## src/rtl/ysyx_22040895_div_pkg.sv

```systemverilog
// Shared types and widths for the ysyx_22040895 iterative divider.
package ysyx_22040895_div_pkg;

  localparam int REG_BUS_W = 64;
  localparam int DIV_CNT_W = 7;

  typedef enum logic [1:0] {
    ST_IDLE = 2'd0,
    ST_CALC = 2'd1,
    ST_DONE = 2'd2
  } div_state_e;

  typedef enum logic [1:0] {
    OP_DIV  = 2'b00,
    OP_DIVU = 2'b01,
    OP_REM  = 2'b10,
    OP_REMU = 2'b11
  } divop_e;

endpackage

```

## src/rtl/ysyx_22040895_div_step.sv

```systemverilog
// One restoring-division iteration: shift {rem, quot} left, trial-subtract, restore on borrow.
module ysyx_22040895_div_step #(
  parameter int XLEN = 64
) (
  input  logic [XLEN-1:0] rem_i,
  input  logic [XLEN-1:0] quot_i,
  input  logic [XLEN-1:0] div_i,
  output logic [XLEN-1:0] rem_o,
  output logic [XLEN-1:0] quot_o,
  output logic            q_bit_o
);

  logic [XLEN:0] shifted;
  logic [XLEN:0] trial;

  // The shifted remainder can need XLEN+1 bits, so the trial runs one bit wider.
  always_comb begin
    shifted = {rem_i, quot_i[XLEN-1]};
    trial   = shifted - {1'b0, div_i};
    q_bit_o = ~trial[XLEN];
    rem_o   = q_bit_o ? trial[XLEN-1:0] : shifted[XLEN-1:0];
    quot_o  = {quot_i[XLEN-2:0], q_bit_o};
  end

endmodule

```

## src/rtl/ysyx_22040895_div.sv

```systemverilog
// RV64M radix-2 restoring divider (DIV/DIVU/REM/REMU and W forms), one quotient bit per cycle.
// Optional build macro YSYX_22040895_DIV_FASTPATH_EN: finish in one cycle when |divisor| > |dividend|.
module ysyx_22040895_div
  import ysyx_22040895_div_pkg::*;
#(
  parameter int XLEN  = REG_BUS_W,
  parameter int CNT_W = DIV_CNT_W
) (
  input  logic            clk,
  input  logic            rst_n,
  input  logic            valid_i_div,
  output logic            ready_o_div,
  input  logic [1:0]      divop_i_div,
  input  logic            wordop_i_div,
  input  logic [XLEN-1:0] dividend_i_div,
  input  logic [XLEN-1:0] divisor_i_div,
  input  logic            flush_i_div,
  output logic            valid_o_div,
  input  logic            ready_i_div,
  output logic [XLEN-1:0] result_o_div,
  output logic            busy_o_div
);

  function automatic logic [XLEN-1:0] pick_result(input logic [XLEN-1:0] q,
                                                  input logic [XLEN-1:0] r,
                                                  input logic            sel_rem,
                                                  input logic            word);
    logic [XLEN-1:0] v;
    v = sel_rem ? r : q;
    return word ? {{(XLEN-32){v[31]}}, v[31:0]} : v;
  endfunction

  div_state_e      state_q, state_d;
  logic [CNT_W-1:0] cnt_q, cnt_d;
  logic [XLEN-1:0] result_q, result_d;
  logic [XLEN-1:0] rem_q, rem_d;
  logic [XLEN-1:0] quot_q, quot_d;
  logic [XLEN-1:0] dsr_q, dsr_d;
  logic            q_neg_q, q_neg_d;
  logic            r_neg_q, r_neg_d;
  logic            sel_rem_q, sel_rem_d;
  logic            word_q, word_d;

  logic            is_signed;
  logic [XLEN-1:0] a_prep, b_prep, a_mag, b_mag, min_val;
  logic            a_neg, b_neg, div_zero, overflow, fast_hit;
  logic [XLEN-1:0] step_rem, step_quot;
  logic            step_bit;
  logic            unused_step_bit;

  assign unused_step_bit = step_bit;

  // Operand preparation: word truncation and extension, then magnitudes for signed ops.
  always_comb begin
    is_signed = ~divop_i_div[0];
    if (wordop_i_div) begin
      a_prep = {{(XLEN-32){is_signed & dividend_i_div[31]}}, dividend_i_div[31:0]};
      b_prep = {{(XLEN-32){is_signed & divisor_i_div[31]}}, divisor_i_div[31:0]};
      min_val = {{(XLEN-31){1'b1}}, 31'b0};
    end else begin
      a_prep = dividend_i_div;
      b_prep = divisor_i_div;
      min_val = {1'b1, {(XLEN-1){1'b0}}};
    end
    a_neg    = is_signed & a_prep[XLEN-1];
    b_neg    = is_signed & b_prep[XLEN-1];
    a_mag    = a_neg ? -a_prep : a_prep;
    b_mag    = b_neg ? -b_prep : b_prep;
    div_zero = (b_prep == '0);
    overflow = is_signed && (a_prep == min_val) && (b_prep == '1);
`ifdef YSYX_22040895_DIV_FASTPATH_EN
    fast_hit = !div_zero && (b_mag > a_mag);
`else
    fast_hit = 1'b0;
`endif
  end

  ysyx_22040895_div_step #(.XLEN(XLEN)) u_step (
    .rem_i   (rem_q),
    .quot_i  (quot_q),
    .div_i   (dsr_q),
    .rem_o   (step_rem),
    .quot_o  (step_quot),
    .q_bit_o (step_bit)
  );

  always_comb begin
    state_d   = state_q;
    cnt_d     = cnt_q;
    result_d  = result_q;
    rem_d     = rem_q;
    quot_d    = quot_q;
    dsr_d     = dsr_q;
    q_neg_d   = q_neg_q;
    r_neg_d   = r_neg_q;
    sel_rem_d = sel_rem_q;
    word_d    = word_q;
    unique case (state_q)
      ST_IDLE: begin
        if (valid_i_div && !flush_i_div) begin
          q_neg_d   = a_neg ^ b_neg;
          r_neg_d   = a_neg;
          sel_rem_d = divop_i_div[1];
          word_d    = wordop_i_div;
          if (div_zero) begin
            state_d  = ST_DONE;
            result_d = pick_result('1, a_prep, divop_i_div[1], wordop_i_div);
          end else if (overflow) begin
            state_d  = ST_DONE;
            result_d = pick_result(a_prep, '0, divop_i_div[1], wordop_i_div);
          end else if (fast_hit) begin
            state_d  = ST_DONE;
            result_d = pick_result('0, a_prep, divop_i_div[1], wordop_i_div);
          end else begin
            state_d = ST_CALC;
            cnt_d   = wordop_i_div ? CNT_W'(32) : CNT_W'(XLEN);
            rem_d   = '0;
            // Word dividends sit in the upper half so 32 shifts consume exactly them.
            quot_d  = wordop_i_div ? (a_mag << 32) : a_mag;
            dsr_d   = b_mag;
          end
        end
      end
      ST_CALC: begin
        rem_d  = step_rem;
        quot_d = step_quot;
        cnt_d  = cnt_q - CNT_W'(1);
        if (cnt_q == CNT_W'(1)) begin
          state_d  = ST_DONE;
          result_d = pick_result(q_neg_q ? -step_quot : step_quot,
                                 r_neg_q ? -step_rem : step_rem,
                                 sel_rem_q, word_q);
        end
      end
      ST_DONE: begin
        if (ready_i_div) state_d = ST_IDLE;
      end
      default: state_d = ST_IDLE;
    endcase
    if (flush_i_div) begin
      state_d = ST_IDLE;
      cnt_d   = '0;
    end
  end

  always_ff @(posedge clk or negedge rst_n) begin
    if (!rst_n) begin
      state_q  <= ST_IDLE;
      cnt_q    <= '0;
      result_q <= '0;
    end else begin
      state_q  <= state_d;
      cnt_q    <= cnt_d;
      result_q <= result_d;
    end
  end

  // Datapath registers are only meaningful once loaded by an accepted request.
  always_ff @(posedge clk) begin
    rem_q     <= rem_d;
    quot_q    <= quot_d;
    dsr_q     <= dsr_d;
    q_neg_q   <= q_neg_d;
    r_neg_q   <= r_neg_d;
    sel_rem_q <= sel_rem_d;
    word_q    <= word_d;
  end

  assign ready_o_div  = (state_q == ST_IDLE);
  assign valid_o_div  = (state_q == ST_DONE);
  assign busy_o_div   = (state_q != ST_IDLE);
  assign result_o_div = result_q;

endmodule

```

## config.mk

```make
export PLATFORM = asap7
export DESIGN_NAME = ysyx_22040895_div
export DESIGN_NICKNAME = d
export VERILOG_FILES = /design/src/rtl/ysyx_22040895_div_pkg.sv /design/src/rtl/ysyx_22040895_div_step.sv /design/src/rtl/ysyx_22040895_div.sv
export SDC_FILE = /design/constraint.sdc
export NUM_CORES = 1
export LEC_CHECK = 0
export BUFFER_PORTS_ARGS = -buffer_cell BUFx4_ASAP7_75t_R
export CAP_MARGIN = 20
export CORE_MARGIN = 1
export CORE_UTILIZATION = 50
export CORNER = TC
export CTS_BUF_LIST = BUFx16f_ASAP7_75t_R
export CTS_CLUSTER_DIAMETER = 40
export DETAILED_ROUTE_END_ITERATION = 10
export MAX_ROUTING_LAYER = M5
export PLACE_DENSITY = 0.7
export SETUP_SLACK_MARGIN = 5.0
export SYNTH_ARGS = -nofsm -noshare
export SYNTH_HDL_FRONTEND = slang
export SYNTH_HIERARCHICAL = 1
export SYNTH_MINIMUM_KEEP_SIZE = 0
export SYNTH_SLANG_ARGS = --single-unit
```

## constraint.sdc

```tcl
# times in ps, capacitances in fF
create_clock -name clk -period 1230 [get_ports clk]
set_input_delay 184.5 -clock clk [delete_from_list [all_inputs] [get_ports clk]]
set_output_delay 184.5 -clock clk [all_outputs]
set_load 1 [all_outputs]
```

==> results of run 1 <==
==> where the power goes <==
part | internal (mW) | switching [mW] | total, mW
Clock | 0.114 | 0.114 | 0.229
Combinational | 0.291 | 0.318 | 0.609
Sequential | 0.331 | 0.0244 | 0.355
==> layer usage <==
layer / wire length (um) / global-route usage, %
M2: 4870 / 38.0
M3: 5870 / 28.4
M4: 2020 / 5.15
M5: 322 / 2.41
M6: 0 / -
M7: 0 / -
==> flip-flops by register name, indices dropped and copies added, names as in the netlist <==
signal / count
r_neg_q: 1
q_neg_q: 1
sel_rem_q: 1
result_o_div: 64
quot_q: 64
word_q: 1
rem_q: 64
dsr_q: 64
state_q: 2
cnt_q: 7
==> worst paths after layout <==
check | startpoint | endpoint | slack (ps) | cells after the start
hold / removal | quot_q[51] | quot_q[51] | 52 | 1
hold reg to reg | quot_q[51] | quot_q[51] | 52 | 1
setup reg to reg | quot_q[63] | result_o_div[37] | 223 | 23
max in group asynchronous | rst_n | state_q[1] | 1033 | 1
setup / recovery | quot_q[63] | result_o_div[37] | 223 | 23
min in group asynchronous | rst_n | result_o_div[14] | 135 | 1
==> kinds of logic (layout without fill, tap and decap cells) <==
logic type | after synthesis | in the layout | share of synthesized area [%]
adder cells (fa/ha/maj) | 72 | 72 | 2.21
other | 1 | 73 | 0.0101
flip-flops | 269 | 269 | 19.7
buffers and inverters | 698 | 653 | 9.24
XOR/XNOR | 379 | 379 | 14.2
AND/OR/NAND/NOR | 1122 | 1122 | 24.3
AO/OA/AOI/OAI | 1146 | 1146 | 30.4
==> synth_stat cells (80+ instances only) <==
library cell,number
AO21x1,353
OR3x1,147
AO32x1,80
NAND2x1,178
AND3x1,116
AND2x2,282
AO221x1,104
BUFx2,280
XOR2x2,83
INVx1,402
OR4x1,132
DFFHQNx1,196
XNOR2x2,277
OA21x2,268
OA211x2,106
==> placed cells by master, fill, tap and decap left out, types with 132 or more instances in the layout <==
cell,count
INVx1,398
OR4x1,132
BUFx4,202
NAND2x1,178
AO21x1,353
AND2x2,282
OA21x2,268
OR3x1,147
DFFHQNx1,195
XNOR2x2,277
==> layout make-up <==
type,instances,area share (%)
Multi-Input combinational cell,2719,68.0
Timing Repair Buffer,216,4.86
Clock inverter,13,0.556
Clock buffer,19,1.35
Tap cell,271,1.75
Tie cell,73,0.709
Inverter,405,3.96
Sequential cell,269,18.8
==> critical path, stage by stage, from the launching register on <==
cell and delay (ps):
DFFHQNx1 59, INVx1 19, INVx1 19, AND2x2 25
FAx1 25, MAJx2 36, MAJx2 31, AO22x2 30
OR4x1 44, AOI21x1 20, OA31x2 40, OA31x2 29
XOR2x2 42, INVx4 74, AND2x2 41, XNOR2x2 41
OR4x1 48, OR4x1 83, OR4x1 101, OA21x2 47
XOR2x2 27, AO221x1 30, OA211x2 36, AO21x1 24
==> results_dict.tcl, run 1 <==
set metrics [dict create \
    async_flop_share_pct 27.1 \
    ys.flop_type "DFFHQNx1" \
    hp-class "flop to flop" \
    fin_crit_sh_pct 81.8 \
    critical_path.max_fanout 64 \
    grt_pass1_wl_mm 18.5 \
    ant_nets 0 \
    grt_pass1_vias 29400 \
    peakVddDrop_v 0.00150 \
    cts_root_buf "BUFx16f" \
    drc 0 \
    power_mw 1.19 \
    tritoncts "done" \
    synth_area_leaders "DFFHQNx1, XNOR2x2, AO21x1" \
    grt_max_degree 90 \
    critPathRequiredTime_ps 1296 \
    fp.dieW_um 31.4 \
    multiInputGateArea_um2 306 \
    grt_setup_unrepaired "no" \
    hold_viol 0 \
    vias_per_cell 8.97 \
    drv_cap 0 \
    synthDistinctLibCells 53 \
    critPathArrivalTime_ps 1073 \
    dr_total_vias 35800 \
    cts-buffers-inserted 18 \
    drt_first_pass_iters 5 \
    fmax_mhz 993 \
    fin_util_pct 52.7 \
    place_area_um2 442 \
    syn2layout_area_growth_pct 4.55 \
    regArea_um2 84.8 \
    clock_latency_ps 78 \
    worst_clock_skew_ps 8.33 \
    synth_top_cell_by_area "DFFHQNx1" \
    h-tree-depth 1 \
    ios 203 \
    holdWs_ps 51.6 \
    start_util_pct 50.4 \
    nNetsFinal 3839 \
    fin_tns_setup_ps 0 \
    cts_max_path_buffers 3 \
    pre_cts_slack_ps 237 \
    maxSlewViolCount 0 \
    finalSetupViolCount 0 \
    cts.sinks 269 \
    grt_usage_pct 19.7 \
    end_kind "flop" \
    path_class "flop to flop" \
    diodes 0 \
    fin_cells 3985 \
    core_area_um2 855 \
    synth_cells 3687 \
    avgRoutedWirePerCell_um 3.28 \
    grt_overflow 0 \
    worst_slew_pin_slew_ps 277 \
    seq_area_frac_synth_pct 19.7 \
    yosys_warnings 33 \
    hold_buffers 0 \
    slew_headroom_pct 13.3 \
    post-dp-hpwl_mm 10.3 \
    dp.cells 3953 \
    final_cell_area_um2 451 \
    synth_top_area_share_pct 13.3 \
    rows 108 \
    ctsResizeCount 0 \
    fillers 4787 \
    status "finished, final reports clean" \
    dr.first_iter.drc_count 1306 \
    start_kind "flop" \
    dieHeight_um 31.4 \
    dieArea_um2 983 \
    io_buffers 202 \
    ys_ff_latch 269 \
    clkTransAtPathRegs_ps 18 \
    fin_crit_ps 1007 \
    drt_wl_total_mm 13.1 \
    power_density_nw_per_um2 2650 \
    gp_congestion 0.756 \
    netlist_area_um2 431 \
    drive_gt1_share_pct 40.4 \
    final.setup.worst_slack_ps 223 \
    cts_setup_buffers 0 \
    leakagePower_nw 403 \
    synth.avg_cell_area_um2 0.117 \
]
(Power assumes the default switching activity.)
==> run 2: changes to the inputs <==
--- a/config.mk
+++ b/config.mk
@@ -5,6 +5,7 @@
 export SDC_FILE = /design/constraint.sdc
 export NUM_CORES = 1
 export LEC_CHECK = 0
+export ABC_AREA = 1
 export BUFFER_PORTS_ARGS = -buffer_cell BUFx4_ASAP7_75t_R
 export CAP_MARGIN = 20
 export CORE_MARGIN = 1
@@ -14,7 +15,7 @@
 export CTS_CLUSTER_DIAMETER = 40
 export DETAILED_ROUTE_END_ITERATION = 10
 export MAX_ROUTING_LAYER = M5
-export PLACE_DENSITY = 0.7
+export PLACE_DENSITY = 0.69
 export SETUP_SLACK_MARGIN = 5.0
 export SYNTH_ARGS = -nofsm -noshare
 export SYNTH_HDL_FRONTEND = slang
==> constraint.sdc (replaced) <==
# times in ps, capacitances in fF
create_clock -name clk -period 955 [get_ports clk]
set_input_delay 143.25 -clock clk [delete_from_list [all_inputs] [get_ports clk]]
set_output_delay 143.25 -clock clk [all_outputs]
set_load 1 [all_outputs]
==> results_dict.tcl, run 2 <==
set metrics [dict create \
    dr.first_iter.drc_count 817 \
    ctsResizeCount 0 \
    hold_viol 0 \
    worst_slew_pin_slew_ps 256 \
    grt_overflow 0 \
    vias_per_cell 7.94 \
    seq_area_frac_synth_pct 15.6 \
    rows 121 \
    io_buffers 202 \
    gp_congestion 0.739 \
    synth_top_cell_by_area "NAND2x1" \
    place_area_um2 553 \
    worst_clock_skew_ps 7.47 \
    cts_root_buf "BUFx16f" \
    critPathRequiredTime_ps 1007 \
    cts_max_path_buffers 3 \
    tritoncts "done" \
    grt_usage_pct 19.9 \
    dr_total_vias 43400 \
    drt_wl_total_mm 16.0 \
    nNetsFinal 5290 \
    power_density_nw_per_um2 7520 \
    power_mw 4.22 \
    ys_ff_latch 269 \
    fmax_mhz 1170 \
    pre_cts_slack_ps 120 \
    clock_latency_ps 77 \
    hold_buffers 0 \
    drc 0 \
    hp-class "flop to flop" \
    regArea_um2 84.9 \
    final_cell_mix "NAND2x1, INVx1, NOR2x1, OAI21x1, AOI21x1" \
    fillers 6180 \
    synth.avg_cell_area_um2 0.106 \
    fin_tns_setup_ps 0 \
    ys.flop_type "DFFHQNx1" \
    slew_headroom_pct 19.9 \
    fin_util_pct 52.1 \
    dieHeight_um 35.0 \
    cts-buffers-inserted 18 \
    post-dp-hpwl_mm 13.5 \
    end_kind "flop" \
    clkTransAtPathRegs_ps 15 \
    final_cell_area_um2 561 \
    cts_setup_buffers 0 \
    h-tree-depth 1 \
    core_area_um2 1080 \
    final.setup.worst_slack_ps 103 \
    maxSlewViolCount 0 \
    start_util_pct 50.5 \
    synth_cells 5121 \
    leakagePower_nw 435 \
    critPathArrivalTime_ps 904 \
    synth_most_common_cell "NAND2x1" \
    cts.sinks 269 \
    status "finished, final reports clean" \
    holdWs_ps 51.1 \
    grt_pass1_vias 37200 \
    drv_cap 0 \
    yosys_warnings 33 \
    grt_setup_unrepaired "no" \
    fin_crit_sh_pct 89.2 \
    fp.dieW_um 35.0 \
    path_class "flop to flop" \
    ios 203 \
    multiInputGateArea_um2 397 \
    fin_cells 5468 \
    synth_commonest_cells "NAND2x1, INVx1, NOR2x1" \
    async_flop_share_pct 27.1 \
    dp.cells 5436 \
    diodes 0 \
    critical_path.max_fanout 19 \
    synthDistinctLibCells 45 \
    drt_first_pass_iters 6 \
    avgRoutedWirePerCell_um 2.93 \
    syn2layout_area_growth_pct 3.19 \
    fin_crit_ps 852 \
    dieArea_um2 1220 \
    start_kind "flop" \
    netlist_area_um2 544 \
    peakVddDrop_v 0.00414 \
    drive_gt1_share_pct 18.6 \
    finalSetupViolCount 0 \
    grt_max_degree 108 \
    synth_top_area_share_pct 12.2 \
    grt_pass1_wl_mm 22.9 \
    synth_area_leaders "NAND2x1, OAI21x1, NOR2x1" \
    ant_nets 0 \
    mostFrequentLayoutCell "NAND2x1" \
]
==> run 2: cell types whose count changed in the layout (fill, tap and decap cells not counted), sizes merged, moves of 128 or more <==
cell,change
AOI21,+382
INV,+364
NAND2,+595
NOR2,+672
OA21,-128
OAI21,+504
OR4,-129
XNOR2,-224
==> run 2: routing by layer <==
layer | wire length [um] | track usage [%] | vias to the layer above
M7 | 0 | - | -
M6 | 0 | - | 0
M5 | 334 | 2.22 | 0
M4 | 2090 | 4.73 | 210
M3 | 7550 | 30.3 | 3032
M2 | 6070 | 37.4 | 24000
M1 | - | - | 16200
==> run 2: area by class of cell <==
class / count / area share [%]
Sequential cell: 269 / 15.1
Inverter: 767 / 6.06
Multi-Input combinational cell: 3776 / 70.8
Clock buffer: 20 / 1.14
Timing Repair Buffer: 248 / 4.51
Clock inverter: 12 / 0.223
Tap cell: 303 / 1.57
Tie cell: 73 / 0.569
==> run 2: where the power goes <==
group	leakage [nW]	internal (mW)	total, mW	switching, mW
combinational	367	1.14	3.30	2.15
clock	11.1	0.149	0.284	0.136
sequential	57.2	0.571	0.639	0.0670
==> run 2: logic make-up (layout without fill, tap and decap cells) <==
group,after synthesis,in the layout,synth area share (%)
xor gates and xnor gates,268,268,7.92
and+or+nand+nor,2037,2037,34.9
other,1,73,0.00804
buffers and inverters,1075,1047,11.3
AOI/OAI and AO/OA,1469,1469,30.1
DFF,269,269,15.6
adders and majority gates,2,2,0.0617
==> run 2: path summary, 6_finish.rpt <==
check,start,to,slack (ps),cells after the start
worst max register to register,quot_q[63],result_o_div[33],103,27
min in group asynchronous,rst_n,result_o_div[11],75,1
worst min register to register,rem_q[25],rem_q[25],51,1
worst max-delay path,quot_q[63],result_o_div[33],103,27
max in group asynchronous,rst_n,result_o_div[56],750,2
worst min-delay path,rem_q[25],rem_q[25],51,1
==> run 2: critical path, cell delays in order, from the launching register on <==
cell and delay, ps:
DFFHQNx1 48, INVx1 25, INVx1 16, NAND2x1 17
INVx1 15, FAx1 52, OAI21x1 25, AOI21x1 27
NAND2x1 15, AOI21x1 20, OAI21x1 19, AOI21x1 34
NOR3x2 22, NOR2x2 54, INVx1 46, NOR2x1 46
NAND2x1 17, NOR2x1 31, NAND2x1 26, OAI21x1 39
OAI21x1 19, OAI22x1 23, AOI21x1 13, BUFx3 41
INVx1 23, BUFx3 48, OAI21x1 20, AOI21x1 15
